`config.mk`:
```
export PLATFORM = asap7
export DESIGN_NAME = cbuf_window_ctrl
export DESIGN_NICKNAME = d
export VERILOG_FILES = /design/src/rtl/cbuf_window_ctrl_pkg.sv /design/src/rtl/cbuf_window_ctrl_mod_ptr.sv /design/src/rtl/cbuf_window_ctrl.sv
export SDC_FILE = /design/constraint.sdc
export NUM_CORES = 1
export LEC_CHECK = 0
export CORE_AREA = 1 1 8.3 5.6
export CORNER = WC
export DETAILED_ROUTE_END_ITERATION = 6
export DIE_AREA = 0 0 9.3 6.6
export DONT_BUFFER_PORTS = 1
export PLACE_DENSITY_LB_ADDON = 0.1
export SLEW_MARGIN = 20
export SYNTH_ARGS = -nofsm -noshare
export SYNTH_HDL_FRONTEND = slang
export SYNTH_HIERARCHICAL = 1
export SYNTH_MINIMUM_KEEP_SIZE = 0
export SYNTH_SLANG_ARGS = --single-unit
```
`constraint.sdc`:
```
# times in ps, capacitances in fF
create_clock -name clk -period 430 [get_ports clk]
set_input_delay 129 -clock clk [delete_from_list [all_inputs] [get_ports clk]]
set_output_delay 129 -clock clk [all_outputs]
set_load 1 [all_outputs]
```
`src/rtl/cbuf_window_ctrl_pkg.sv`:
```
// Shared definitions for the circular line-buffer window controller:
// FSM state encoding and the address/count width helpers.
package cbuf_window_ctrl_pkg;

  localparam logic [1:0] ST_FILL   = 2'd0;
  localparam logic [1:0] ST_STREAM = 2'd1;
  localparam logic [1:0] ST_DRAIN  = 2'd2;

  // Address width for a buffer of depth entries (entries 0 .. depth-1).
  function automatic int aw_of(input int depth);
    return $clog2(depth);
  endfunction

  // Count width able to hold occupancy 0 .. depth inclusive.
  function automatic int cw_of(input int depth);
    return $clog2(depth + 1);
  endfunction

endpackage

```
`src/rtl/cbuf_window_ctrl_mod_ptr.sv`:
```
// Wrapping pointer for a non-power-of-two ring: advances by STEP modulo
// DEPTH on inc, returns to zero on clr (clr wins over inc).
module mod_ptr
  import cbuf_window_ctrl_pkg::*;
#(
  parameter int DEPTH = 9,
  parameter int STEP  = 1,
  localparam int AW   = aw_of(DEPTH)
) (
  input  logic          clk,
  input  logic          rst,
  input  logic          clr,
  input  logic          inc,
  output logic [AW-1:0] ptr
);

  // ptr < DEPTH and STEP <= DEPTH, so the sum stays below 2*DEPTH and one
  // extra bit is enough; a single conditional subtract performs the wrap.
  logic [AW:0]   sum;
  logic [AW-1:0] nxt;

  assign sum = {1'b0, ptr} + (AW+1)'(STEP);
  assign nxt = (sum >= (AW+1)'(DEPTH)) ? AW'(sum - (AW+1)'(DEPTH)) : sum[AW-1:0];

  // Pointer register: clear has priority over advance.
  always_ff @(posedge clk or posedge rst) begin
    if (rst) begin
      ptr <= '0;
    end else if (clr) begin
      ptr <= '0;
    end else if (inc) begin
      ptr <= nxt;
    end
  end

endmodule

```
`src/rtl/cbuf_window_ctrl.sv`:
```
// Circular line-buffer controller: owns write/read base pointers and the
// occupancy count, gates producer writes and consumer reads, and sequences
// each frame through FILL (priming), STREAM and DRAIN (end-of-frame flush-out).
module cbuf_window_ctrl
  import cbuf_window_ctrl_pkg::*;
#(
  parameter int DEPTH = 9,
  parameter int WPAR  = 2,
  parameter int RPAR  = 3,
  parameter int PRIME = 6,
  localparam int AW   = aw_of(DEPTH),
  localparam int CW   = cw_of(DEPTH)
) (
  input  logic          clk,
  input  logic          rst,
  input  logic          flush,
  input  logic          wr_req,
  input  logic          wr_last,
  output logic          wr_ready,
  output logic          wr_en,
  output logic [AW-1:0] wr_addr,
  output logic          rd_valid,
  input  logic          rd_ready,
  output logic [AW-1:0] rd_addr,
  output logic [CW-1:0] count,
  output logic          full,
  output logic          empty,
  output logic          done
);

  logic [1:0]    state;
  logic [1:0]    state_nxt;
  logic [CW-1:0] cnt_nxt;
  logic          rd_en;
  logic          drain_end;
  logic          ptr_clr;

  // Handshakes look only at registered count/state: no same-cycle pass-through.
  assign wr_ready  = (count <= CW'(DEPTH - WPAR)) && (state != ST_DRAIN);
  assign rd_valid  = (state != ST_FILL) && (count >= CW'(RPAR));
  assign wr_en     = wr_req && wr_ready;
  assign rd_en     = rd_valid && rd_ready;
  assign full      = (count == CW'(DEPTH));
  assign empty     = (count == '0);

  // In DRAIN, fewer than RPAR words can never form a window; they are dropped.
  assign drain_end = (state == ST_DRAIN) && (count < CW'(RPAR));
  assign ptr_clr   = flush || drain_end;

  mod_ptr #(.DEPTH(DEPTH), .STEP(WPAR)) u_wptr (
    .clk (clk),
    .rst (rst),
    .clr (ptr_clr),
    .inc (wr_en),
    .ptr (wr_addr)
  );

  mod_ptr #(.DEPTH(DEPTH), .STEP(RPAR)) u_rptr (
    .clk (clk),
    .rst (rst),
    .clr (ptr_clr),
    .inc (rd_en),
    .ptr (rd_addr)
  );

  // Next occupancy: a concurrent write and read net to WPAR-RPAR in one cycle.
  always_comb begin
    cnt_nxt = count;
    if (wr_en) cnt_nxt = cnt_nxt + CW'(WPAR);
    if (rd_en) cnt_nxt = cnt_nxt - CW'(RPAR);
  end

  // Occupancy register; flush and drain completion both empty the buffer.
  always_ff @(posedge clk or posedge rst) begin
    if (rst) begin
      count <= '0;
    end else if (ptr_clr) begin
      count <= '0;
    end else begin
      count <= cnt_nxt;
    end
  end

  // Frame sequencing; an end-of-frame write beats the priming transition.
  always_comb begin
    state_nxt = state;
    case (state)
      ST_FILL: begin
        if (wr_en && wr_last)          state_nxt = ST_DRAIN;
        else if (count >= CW'(PRIME))  state_nxt = ST_STREAM;
      end
      ST_STREAM: begin
        if (wr_en && wr_last)          state_nxt = ST_DRAIN;
      end
      ST_DRAIN: begin
        if (drain_end)                 state_nxt = ST_FILL;
      end
      default:                         state_nxt = ST_FILL;
    endcase
    if (flush) state_nxt = ST_FILL;
  end

  // State register.
  always_ff @(posedge clk or posedge rst) begin
    if (rst) begin
      state <= ST_FILL;
    end else begin
      state <= state_nxt;
    end
  end

  // One-cycle completion pulse; a flush in the same cycle suppresses it.
  always_ff @(posedge clk or posedge rst) begin
    if (rst) begin
      done <= 1'b0;
    end else begin
      done <= drain_end && !flush;
    end
  end

endmodule
```
==> After elaboration in Yosys (flattened, before gate mapping) <==
Index checks and enable logic that the tools add are counted.
{ "word_totals": {"register_bits": 15, "in_bits": 6, "out_inout_bits": 18, "elab_cells": 54} }
{ "op_classes": {"addsub": 6, "order_cmp": 6, "n_eq_ne": 7, "muxes": 15, "n_reduce_logical": 15} }
{ "ops": {"columns": ["operator", "n"], "rows": [
  ["2-to-1 mux 4 bit", 9],
  ["adder 4 x 2 -> 5 bit, second input constant", 2],
  [">= comparator 5 x 4 -> 1 bit, second input constant", 2],
  ["2-to-1 mux 2 bit", 5],
  ["subtractor 4 bit, second input constant", 2],
  ["logical AND 1 bit", 7],
  ["!= test 3 bit, second input constant", 2],
  ["one-hot mux 2 bit (3 select lines)", 1],
  ["nonzero test 2 bit", 3],
  ["adder 4 x 2 -> 4 bit, second input constant", 1],
  ["equality test 4 bit, second input constant", 1],
  [">= comparator 4 x 2 -> 1 bit, second input constant", 1],
  [">= comparator 4 x 3 -> 1 bit, second input constant", 1],
  ["less-or-equal comparator 4 x 3 -> 1 bit, second input constant", 1],
  ["logical NOT 4 bit", 1],
  ["less-than comparator 4 x 2 -> 1 bit, second input constant", 1],
  ["!= test 4 bit, second input constant", 1],
  ["subtractor 4 x 2 -> 4 bit, second input constant", 1],
  ["AND reduction 3 bit", 1],
  ["equality test 2 x 1 -> 1 bit, second input constant", 1],
  ["equality test 2 bit, second input constant", 1],
  ["logical NOT 2 bit", 1],
  ["!= test 2 bit, second input constant", 1],
  ["logical NOT 1 bit", 1],
  ["logical OR 1 bit", 1]
]} }

==> Longest topological paths before layout <==
Gate-level depths: netlist of the first run.
{ "depth": {"word_depth": 7, "depth_mapped": 9, "depth_no_buf": 6} }

==> Hierarchy <==
Netlist of the first run, hierarchy kept.
{ "modules_own_cells": {"columns": ["mod", "n_inst", "cells_per_inst", "area_per_inst_um2", "seq_area_each_um2"], "rows": [
  ["cbuf_window_ctrl", 1, 64, 7.946, 2.654],
  ["mod_ptr (u_wptr)", 1, 27, 3.703, 1.516],
  ["mod_ptr (u_rptr)", 1, 29, 3.660, 1.516]
]} }

==> Worst setup path after synthesis of the first run <==
Ideal clock, no wire load.
{ "synth_timing": {"kind": "register to register", "start": "reg count[3]", "end": "reg u_rptr.ptr[3]", "setup_ps": 33.3, "t_arrival_ps": 441.0, "t_required_ps": 396.7, "setup_slack_ps": -44.3, "path_stages_with_launch": 9, "n_path_buf": 2, "synth_period_minus_slack_ps": 474.3, "path_cell_list": "DFFASRHQNx1 -> OA211x2 -> OR3x1 -> BUFx6f -> INVx1 -> AND4x1 -> AO21x1 -> AO32x1 -> BUFx2"} }
{ "synth_between": {"elab_chain_len": 4, "word_cells_on_any_way": 8, "cone_classes": "2 x order compare; 1 x mux; 5 x reduce/logical"} }
{ "synth_rtl": {"columns": ["element", "line_no", "text"], "rows": [
  ["start, declared", "cbuf_window_ctrl.sv:25", "output logic [CW-1:0] count,"],
  ["start signal, assigned", "cbuf_window_ctrl.sv:80", "count <= cnt_nxt;"],
  [">= comparator 4 x 2 -> 1 bit", "cbuf_window_ctrl.sv:40", "assign rd_valid = (state != ST_FILL) && (count >= CW'(RPAR));"],
  ["logical AND 1 bit", "cbuf_window_ctrl.sv:40", null],
  ["logical AND 1 bit", "cbuf_window_ctrl.sv:42", "assign rd_en = rd_valid && rd_ready;"],
  ["net rd_en", "cbuf_window_ctrl.sv:34", "logic rd_en;"],
  ["nonzero test 2 bit (no source line)", null, null],
  ["end signal, assigned", "cbuf_window_ctrl_mod_ptr.sv:32", "ptr <= nxt;"],
  ["end, declared", "cbuf_window_ctrl_mod_ptr.sv:14", "output logic [AW-1:0] ptr"]
]} }
The timed path passes the listed nets, and every way through them passes these cells.
A chain may end at the register's enable or synchronous reset.

==> Worst setup path after layout of the first run <==
{ "layout_timing": {"start": "reg count[3]", "end": "out wr_en"} }
{ "layout_between": {"elab_chain_len": 3} }
{ "layout_rtl": {"columns": ["element", "line_no", "text"], "rows": [
  ["less-or-equal comparator 4 x 3 -> 1 bit", "cbuf_window_ctrl.sv:39", "assign wr_ready = (count <= CW'(DEPTH - WPAR)) && (state != ST_DRAIN);"],
  ["logical AND 1 bit", "cbuf_window_ctrl.sv:39", null],
  ["logical AND 1 bit", "cbuf_window_ctrl.sv:41", "assign wr_en = wr_req && wr_ready;"],
  ["end, declared", "cbuf_window_ctrl.sv:20", "output logic wr_en,"]
]} }
Every way passes these cells.

==> results.yml, run 1 <==
grt:
  m2_usage: 0.1490
  grt_max_degree: 12
  grt_util_m4: 0.03623
  grt_usage: 0.06289
  grt_pass1_wl_um: 481
  grt_overflow: 0
  grt_pass1_vias: 1009
  grt_most_used_layer: "M2"
  use_m3: 0.1082
timing:
  post-route-period-util: 0.9798
  final-setup-viol-count: 0
  layout_setup_ws_ps: 8.682
  worst_pin_slew_ps: 99.90
  fin_crit_ps: 421.3
  hold_violations: 0
  fmaxAchievable_mhz: 2374
  slew_viol_final: 0
  rsz0062_at_grt: "true"
  finalClockSkew_ps: 8.745
  slew_headroom: 0.6878
setup_path:
  crit_arrival_ps: 292
  crit_chain: "BUFx3 > NAND2x2 > AO21x2 > INVx4"
  critPathMaxStageDelay_ps: 97
  critPathKind: "flop to primary output"
  crit_path_end_kind: "primary output"
  required_ps: 301
  path_buf_inv: 2
  reg2reg_slack_ps: 20
  crit_path_max_fanout: 6
  cp_top_family: "flip-flops"
  crit_path_top_delay_cell: "DFFASRHQNx1"
  critPathLaunchType: "flop"
synth:
  synth_area_leaders: "DFFASRHQNx1 (37%), OA211x2 (6.1%), INVx1 (6.0%), OA21x2 (6.0%), BUFx6f (3.8%)"
  synth_top_area_frac: 0.3714
  synth_common_cells: "INVx1 (21), DFFASRHQNx1 (15), OA21x2 (9)"
  avgSynthCellArea_sq_um: 0.1276
  synthesis.area_sq_um: 15.31
  async_reset_ff_frac: 1.000
  synth-seq-cells: 15
  yosysMostFrequentCell: "INVx1"
  yosysWarnings: 34
  synthFlopType: "DFFASRHQNx1"
  ys_seq_area_frac: 0.3714
  syn_inst: 120
  synth_largest_area_cell: "DFFASRHQNx1"
  ys_types: 31
final_layout:
  antennaDiodeCount: 0
  post-route-cell-area_sq_um: 17.47
  syn2layout_area_growth_pct: 14.09
  stdcell_count: 172
  drive_gt1_frac: 0.4071
  nets: 147
drt:
  ant_nets: 0
  routedWlPerCell_um: 1.703
  remaining_drc_errors: 0
  first_pass_iters: 3
  vias_per_cell: 6.343
  totalWireLength_um: 293
  vias: 1091
  drt-initial-drc-count: 32
cts:
  clkTransAtPathRegs_ps: 49
  cts_buffers: 3
  cts_tree: "built"
  cts.sinks: 15
  htree_levels: 1
  insertion_delay_ps: 67
  clock_path_buffers: 2
  cts_hold_buf: 0
  root_buffer: "BUFx2"
placed_design:
  portBuffers: 0
  place_hpwl_um: 235.4
  dp_slack_ps: 27.71
  routabilityCongestion: 0.5210
  placed_cells: 163
  placed_area_sq_um: 16.40
pwr:
  ir_drop_mv: 1.241
  p_per_area_mw_per_mm2: 3663
  p_leak_nw: 203.9
floorplanning:
  num_rows: 16
  core_sq_um: 31.26
  chipHeight_um: 6.600
  die_w_um: 9.300
  dieArea_sq_um: 61.38
  top_level_ports: 24
  start_util: 0.4897
run:
  cap_violations: 0
status:
  status: "finished clean"
worst_hold_path:
  worstHoldPathType: "input pin to async pin"
power breakdown:
group	internal [mW]	total [mW]	switching, mW
Sequential	0.0206	0.0218	0.00118
Combinational	0.00782	0.0180	0.0100
Clock	0.0132	0.0242	0.0110
Total	0.0416	0.0640	0.0222
per-stage QoR:
stage / setup TNS (ps) / utilization / hold WS, ps / power, mW
3_5_place_dp: 0 / 0.5247 / 118.3 / 0.03893
3_3_place_gp: 0 / 0.5247 / 117.7 / 0.03880
5_1_grt: -6.558 / 0.5588 / 33.81 / 0.06657
2_1_floorplan: -22.73 / - / 112.0 / 0.03708
6_report: 0 / 0.5588 / 36.11 / 0.06398
4_1_cts: 0 / 0.5429 / 38.01 / 0.06273
logic make-up (layout without fill, tap and decap cells):
group / count (synthesis) / after routing / synth area share
buffers and inverters: 36 / 44 / 0.1543
AOI/OAI and AO/OA: 35 / 35 / 0.2610
and+or+nand+nor: 27 / 27 / 0.1619
DFF: 15 / 15 / 0.3714
xor gates and xnor gates: 4 / 4 / 0.04286
other: 3 / 15 / 0.008571
state kept, by name, summed over array words and instances (netlist names):
name,count
u_rptr/ptr,4
state,2
count,4
u_wptr/ptr,4
done,1
worst paths after layout:
check                              startpoint             to  cells after the start
worst max register to register       state[1]       count[2]                      6
max in group asynchronous                 rst       count[0]                      1
min in group clk                        flush       state[1]                      1
worst min-delay path                      rst  u_wptr/ptr[1]                      1
worst min register to register  u_wptr/ptr[1]  u_wptr/ptr[1]                      2
worst max-delay path                 count[3]          wr_en                      4
routing by layer:
layer  wire length, um  part of all wire
M2                 116              0.40
M3                 125              0.43
M4                  34              0.12
M5                  17             0.058
M6                   0                 0
M7                   0                 0
placed cells by master, fill, tap and decap left out, drive strengths merged:
master / n
OA21: 9
AO22: 2
AOI21: 3
NAND2: 3
AO31: 1
NOR2: 5
AO221: 1
TIEHI: 15
AND3: 5
AOI22: 1
OA211: 8
AO32: 1
OR3: 4
AO21: 6
AND4: 4
OAI21: 3
DFFASRHQN: 15
BUF: 15
OR2: 2
XNOR2: 4
AND2: 4
INV: 29
area by class of cell:
class                      count  area (sq um)
timing repair inverter         1       0.05832
fill                         177         13.79
sequential                    15         5.686
clock buffer                   4        0.4228
timing repair buffer          11        0.9040
tie                           15        0.6561
inverter                      28         1.560
multi-input combinational     66         7.246
tap                           32        0.9331
what timing repair did:
action                     4_1_cts  5_1_grt
pin swaps                        0        2
setup endpoints to repair        2        3
gates cloned                     0        1
resized for setup                7        5
setup buffers                    0        4
Power figures use the tool's default switching activity.
==> run 2, diff against run 1 <==
--- a/config.mk
+++ b/config.mk
@@ -5,10 +5,11 @@
 export SDC_FILE = /design/constraint.sdc
 export NUM_CORES = 1
 export LEC_CHECK = 0
-export CORE_AREA = 1 1 8.3 5.6
+export ABC_AREA = 1
+export CORE_AREA = 1 1 8.9 6
 export CORNER = WC
 export DETAILED_ROUTE_END_ITERATION = 6
-export DIE_AREA = 0 0 9.3 6.6
+export DIE_AREA = 0 0 9.9 7
 export DONT_BUFFER_PORTS = 1
 export PLACE_DENSITY_LB_ADDON = 0.1
 export SLEW_MARGIN = 20
@@ -17,3 +18,4 @@
 export SYNTH_HIERARCHICAL = 1
 export SYNTH_MINIMUM_KEEP_SIZE = 0
 export SYNTH_SLANG_ARGS = --single-unit
+export TNS_END_PERCENT = 1
==> results.yml, run 2 <==
synth:
  synth_top_area_frac: 0.3191
  ys_seq_area_frac: 0.3191
  syn_inst: 139
  synth-seq-cells: 15
  synth_common_cells: "INVx1 (18), AOI21x1 (15), DFFASRHQNx1 (15)"
  synthesis.area_sq_um: 17.82
  yosysWarnings: 34
  synth_largest_area_cell: "DFFASRHQNx1"
  synth_area_leaders: "DFFASRHQNx1 (32%), AOI21x1 (9.8%), OAI21x1 (8.5%), NAND2x1 (6.4%), NOR2x1 (6.4%)"
  ys_types: 29
  avgSynthCellArea_sq_um: 0.1282
  yosysMostFrequentCell: "INVx1"
  async_reset_ff_frac: 1.000
  synthFlopType: "DFFASRHQNx1"
drt:
  ant_nets: 0
  vias_per_cell: 5.598
  first_pass_iters: 2
  totalWireLength_um: 310
  drt-initial-drc-count: 17
  vias: 1142
  routedWlPerCell_um: 1.520
  remaining_drc_errors: 0
setup_path:
  crit_chain: "INVx2 > OAI21x1 > NOR2x2"
  r2r-end: "u_wptr/ptr[0]"
  required_ps: 301
  crit_start: "state[0]"
  path_buf_inv: 1
  cp_num_cells: 3
  crit_arrival_ps: 300
  critPathLaunchType: "flop"
  reg2reg_slack_ps: 15
  crit_path_max_fanout: 8
  crit_path_end_kind: "primary output"
  r2r-start: "count[1]"
  critPathMaxStageDelay_ps: 109
  cp-endpoint: "wr_en"
  r2r_cells: 11
  crit_path_top_delay_cell: "DFFASRHQNx1"
  critPathKind: "flop to primary output"
  cp_top_family: "flip-flops"
pwr:
  p_seq_frac: 0.359
  switching_share: 0.4247
  totalPowerFinal_uw: 74.43
  clkPwrFrac: 0.240
  pwr-share-comb: 0.401
  p_leak_nw: 226.3
  ir_drop_mv: 0.8868
  p_per_area_mw_per_mm2: 3616
  power.switching_uw: 31.61
  p_int_uw: 42.59
cts:
  insertion_delay_ps: 64
  cts_hold_buf: 0
  root_buffer: "BUFx2"
  clkTransAtPathRegs_ps: 44
  clock_path_buffers: 2
  cts_buffers: 3
  cts.sinks: 15
  cts_tree: "built"
  htree_levels: 1
run:
  cap_violations: 0
final_layout:
  final_common_cell: "BUFx2"
  post-route-util: 0.5410
  nFillCells: 225
  nets: 175
  syn2layout_area_growth_pct: 15.55
  reg_top3: "count: 4 flops, u_rptr/ptr: 4 flops, u_wptr/ptr: 4 flops"
  antennaDiodeCount: 0
  drive_gt1_frac: 0.3393
  final_cell_mix: "BUFx2 (18), INVx1 (17), AOI21x1 (15), DFFASRHQNx1 (15), TIEHIx1 (15)"
  stdcell_count: 204
grt:
  grt_usage: 0.05915
  grt_pass1_vias: 1139
  grt_pass1_wl_um: 530
  grt_max_degree: 9
  grt_overflow: 0
timing:
  fmaxAchievable_mhz: 2332
  slew_headroom: 0.6874
  hold_slack_ps: 41.05
  worst_pin_slew_ps: 100.0
  final-setup-viol-count: 0
  slew_viol_final: 0
  post-route-period-util: 0.9971
  rsz0062_at_grt: "true"
  finalClockSkew_ps: 6.114
  fin_crit_ps: 428.8
  hold_violations: 0
worst_hold_path:
  worstHoldPathType: "input pin to async pin"
floorplanning:
  num_rows: 18
  top_level_ports: 24
  start_util: 0.4682
  dieArea_sq_um: 69.30
  chipHeight_um: 7
  die_w_um: 9.900
  core_sq_um: 38.05
status:
  status: "finished clean"
placed_design:
  placed_cells: 192
  portBuffers: 0
  place_hpwl_um: 256.4
  routabilityCongestion: 0.5221
==> run 2: repair_timing <==
item	CTS	global route
endpoints found under the hold margin	0	0
endpoints found under the setup margin	2	3
setup buffers	4	4
gates cloned	0	0
resized for setup	0	2
pin swaps	3	2
==> run 2: logic make-up after synthesis <==
| kind of cell | Yosys count | share of synthesized area |
|---|---|---|
| AOI/OAI and AO/OA | 35 | 0.2291 |
| xor gates and xnor gates | 1 | 0.009002 |
| buffers and inverters | 34 | 0.1293 |
| DFF | 15 | 0.3191 |
| other | 3 | 0.007365 |
| and+or+nand+nor | 51 | 0.3061 |
==> run 2: how the worst min path moves through the flow <==
stage                        startpoint       endpoint
final                               rst  u_wptr/ptr[2]
after global routing                rst  u_rptr/ptr[3]
after CTS                           rst  u_wptr/ptr[2]
after detailed placement  u_rptr/ptr[2]  u_rptr/ptr[1]
after global placement    u_rptr/ptr[2]  u_rptr/ptr[1]
after floorplan           u_rptr/ptr[2]  u_rptr/ptr[1]
==> run 2: stage by stage <==
stage          setup slack (ps)  instance area (sq um)  TNS, ps
6_report                  1.231                  20.59        0
3_3_place_gp              20.21                  19.68        0
2_1_floorplan            -4.317                  18.40   -7.741
5_1_grt                  -9.094                  20.59   -9.382
4_1_cts                  -5.321                  20.27   -5.321
3_5_place_dp              18.32                  19.68        0
==> run 2: metal layers <==
metal / GRT usage / wire length, um
M4: 0.03559 / 37
M2: 0.1305 / 126
M5: 0.01561 / 8
M3: 0.1096 / 137
M7: 0 / 0
M6: 0 / 0
==> run 2: worst reg2reg max path, stage by stage, from the launching register on <==
cell and delay, ps:
DFFASRHQNx1 101, BUFx6f 41, INVx11 14, NAND2x2 16, NAND2x1 25, INVx2 17
AOI21x1 28, INVx3 26, BUFx6f 36, OAI21x1 21, XOR2x2 46, NOR2x1 17
==> run 2: final cells by class <==
type	count	area, sq um	area share
inverter	30	1.808	0.08782
sequential	15	5.686	0.2762
multi-input combinational	87	9.696	0.4710
timing repair buffer	17	1.400	0.06799
tie	15	0.6561	0.03187
tap	36	1.050	0.05099
clock buffer	4	0.2916	0.01416
==> run 2: power groups by stage <==
| stage | sequential (mW) | clock (mW) | combinational (mW) |
|---|---|---|---|
| 2_1_floorplan | 0.0276 | 0 | 0.0262 |
| 4_1_cts | 0.0267 | 0.0179 | 0.0295 |
| 5_1_grt | 0.0269 | 0.0190 | 0.0316 |
| 3_5_place_dp | 0.0274 | 0 | 0.0289 |
| 6_report | 0.0267 | 0.0179 | 0.0299 |
| 3_3_place_gp | 0.0274 | 0 | 0.0287 |
==> run 3, diff against run 2 <==
--- a/config.mk
+++ b/config.mk
@@ -5,11 +5,11 @@
 export SDC_FILE = /design/constraint.sdc
 export NUM_CORES = 1
 export LEC_CHECK = 0
-export ABC_AREA = 1
-export CORE_AREA = 1 1 8.9 6
+export ABC_AREA = 0
+export CORE_AREA = 1 1 9.7 6.5
 export CORNER = WC
 export DETAILED_ROUTE_END_ITERATION = 6
-export DIE_AREA = 0 0 9.9 7
+export DIE_AREA = 0 0 10.7 7.5
 export DONT_BUFFER_PORTS = 1
 export PLACE_DENSITY_LB_ADDON = 0.1
 export SLEW_MARGIN = 20
==> results.yml, run 3 (synthesis gave the netlist of run 1 again) <==
status:
  status: "finished clean"
floorplanning:
  start_util: 0.3281
  die_w_um: 10.70
  core_sq_um: 46.66
  num_rows: 20
  top_level_ports: 24
  dieArea_sq_um: 80.25
  chipHeight_um: 7.500
cts:
  insertion_delay_ps: 65
  clkTransAtPathRegs_ps: 47
  htree_levels: 1
  clock_path_buffers: 2
  cts_hold_buf: 0
  root_buffer: "BUFx2"
  cts_buffers: 3
  cts.sinks: 15
  cts_tree: "built"
final_layout:
  post-route-cell-area_sq_um: 17.20
  final_common_cell: "INVx1"
  nets: 143
  syn2layout_area_growth_pct: 12.38
  antennaDiodeCount: 0
  final_cell_mix: "INVx1 (19), DFFASRHQNx1 (15), TIEHIx1 (15)"
  drive_gt1_frac: 0.3603
  reg_top3: "count: 4 flops, u_rptr/ptr: 4 flops, u_wptr/ptr: 4 flops"
setup_path:
  critPathLaunchType: "flop"
  critPathKind: "flop to primary output"
  crit_path_top_delay_cell: "DFFASRHQNx1"
  path_buf_inv: 2
  crit_path_max_fanout: 4
  cp_top_family: "flip-flops"
  required_ps: 301
  crit_arrival_ps: 295
  crit_chain: "BUFx3 > INVx1 > AND4x1"
  crit_path_end_kind: "primary output"
  critPathMaxStageDelay_ps: 99
drt:
  first_pass_iters: 2
  routedWlPerCell_um: 1.705
  totalWireLength_um: 300
  vias_per_cell: 6.068
  vias: 1068
  drt-initial-drc-count: 17
  remaining_drc_errors: 0
  ant_nets: 0
timing:
  rsz0062_at_grt: "true"
  slew_headroom: 0.7081
  fin_crit_ps: 424.0
  hold_slack_ps: 37.95
  post-route-period-util: 0.9861
  finalClockSkew_ps: 8.618
  slew_viol_final: 0
  hold_violations: 0
  fmaxAchievable_mhz: 2358
  worst_pin_slew_ps: 93.41
  final-setup-viol-count: 0
placed_design:
  place_hpwl_um: 244.9
  portBuffers: 0
  routabilityCongestion: 0.5012
  placed_area_sq_um: 16.56
worst_hold_path:
  worstHoldPathType: "input pin to flop"
grt:
  grt_max_degree: 12
  grt_overflow: 0
  grt_usage: 0.04731
  grt_pass1_vias: 953
  grt_pass1_wl_um: 475
pwr:
  p_per_area_mw_per_mm2: 3610
  ir_drop_mv: 1.509
  p_leak_nw: 193.8
  totalPowerFinal_uw: 62.11
run:
  cap_violations: 0
## run 3: layout make-up
cell class | instances | area [sq um]
Fill cell | 240 | 29.45
Multi-Input combinational cell | 66 | 7.130
Sequential cell | 15 | 5.686
Inverter | 28 | 1.531
Tap cell | 40 | 1.166
Tie cell | 15 | 0.6561
Timing Repair Buffer | 8 | 0.6124
Clock buffer | 4 | 0.4228
## run 3: final timing paths
check | startpoint | to | slack [ps] | cells after the start
setup reg to reg | state[1] | count[2] | 16 | 7
hold / removal | flush | state[1] | 38 | 1
setup / recovery | count[3] | full | 6 | 3
min in group asynchronous | rst | u_rptr/ptr[1] | 38 | 1
hold reg to reg | u_wptr/ptr[1] | u_wptr/ptr[1] | 125 | 2
max in group asynchronous | rst | count[3] | 348 | 1
## run 3: where the power goes
group | internal (mW) | switching [mW] | leakage, nW | total (mW)
combinational | 0.00698 | 0.00965 | 159 | 0.0168
sequential | 0.0206 | 0.00105 | 28.0 | 0.0217
clock | 0.0132 | 0.0104 | 7.07 | 0.0236
total | 0.0408 | 0.0211 | 194 | 0.0621
## run 3: per-layer routing
layer / GRT usage / share of wire / vias up / routed length [um]
M7: 0 / 0 / - / 0
M6: 0 / 0 / 0 / 0
M5: 0.01270 / 0.037 / 0 / 11
M4: 0.03507 / 0.13 / 13 / 38
M3: 0.07377 / 0.39 / 60 / 118
M2: 0.1150 / 0.44 / 592 / 131
M1: - / - / 403 / -
## run 3: repair_timing
item                                    in CTS  in global routing
endpoints found under the setup margin       2                  2
gates resized for setup                      4                  1
setup buffers                                1                  1
cloned                                       0                  0
## run 3: per-stage QoR
| stage | setup WS (ps) | std cells | util | setup TNS [ps] |
|---|---|---|---|---|
| finish | 5.991 | 176 | 0.3688 | 0 |
| global route | -5.836 | 176 | 0.3688 | -11.38 |
| global placement | 18.83 | 170 | 0.3550 | 0 |
| floorplan | -16.85 | 132 | - | -22.73 |
| detailed placement | 18.45 | 170 | 0.3550 | 0 |
| CTS | 0.2329 | 175 | 0.3669 | 0 |
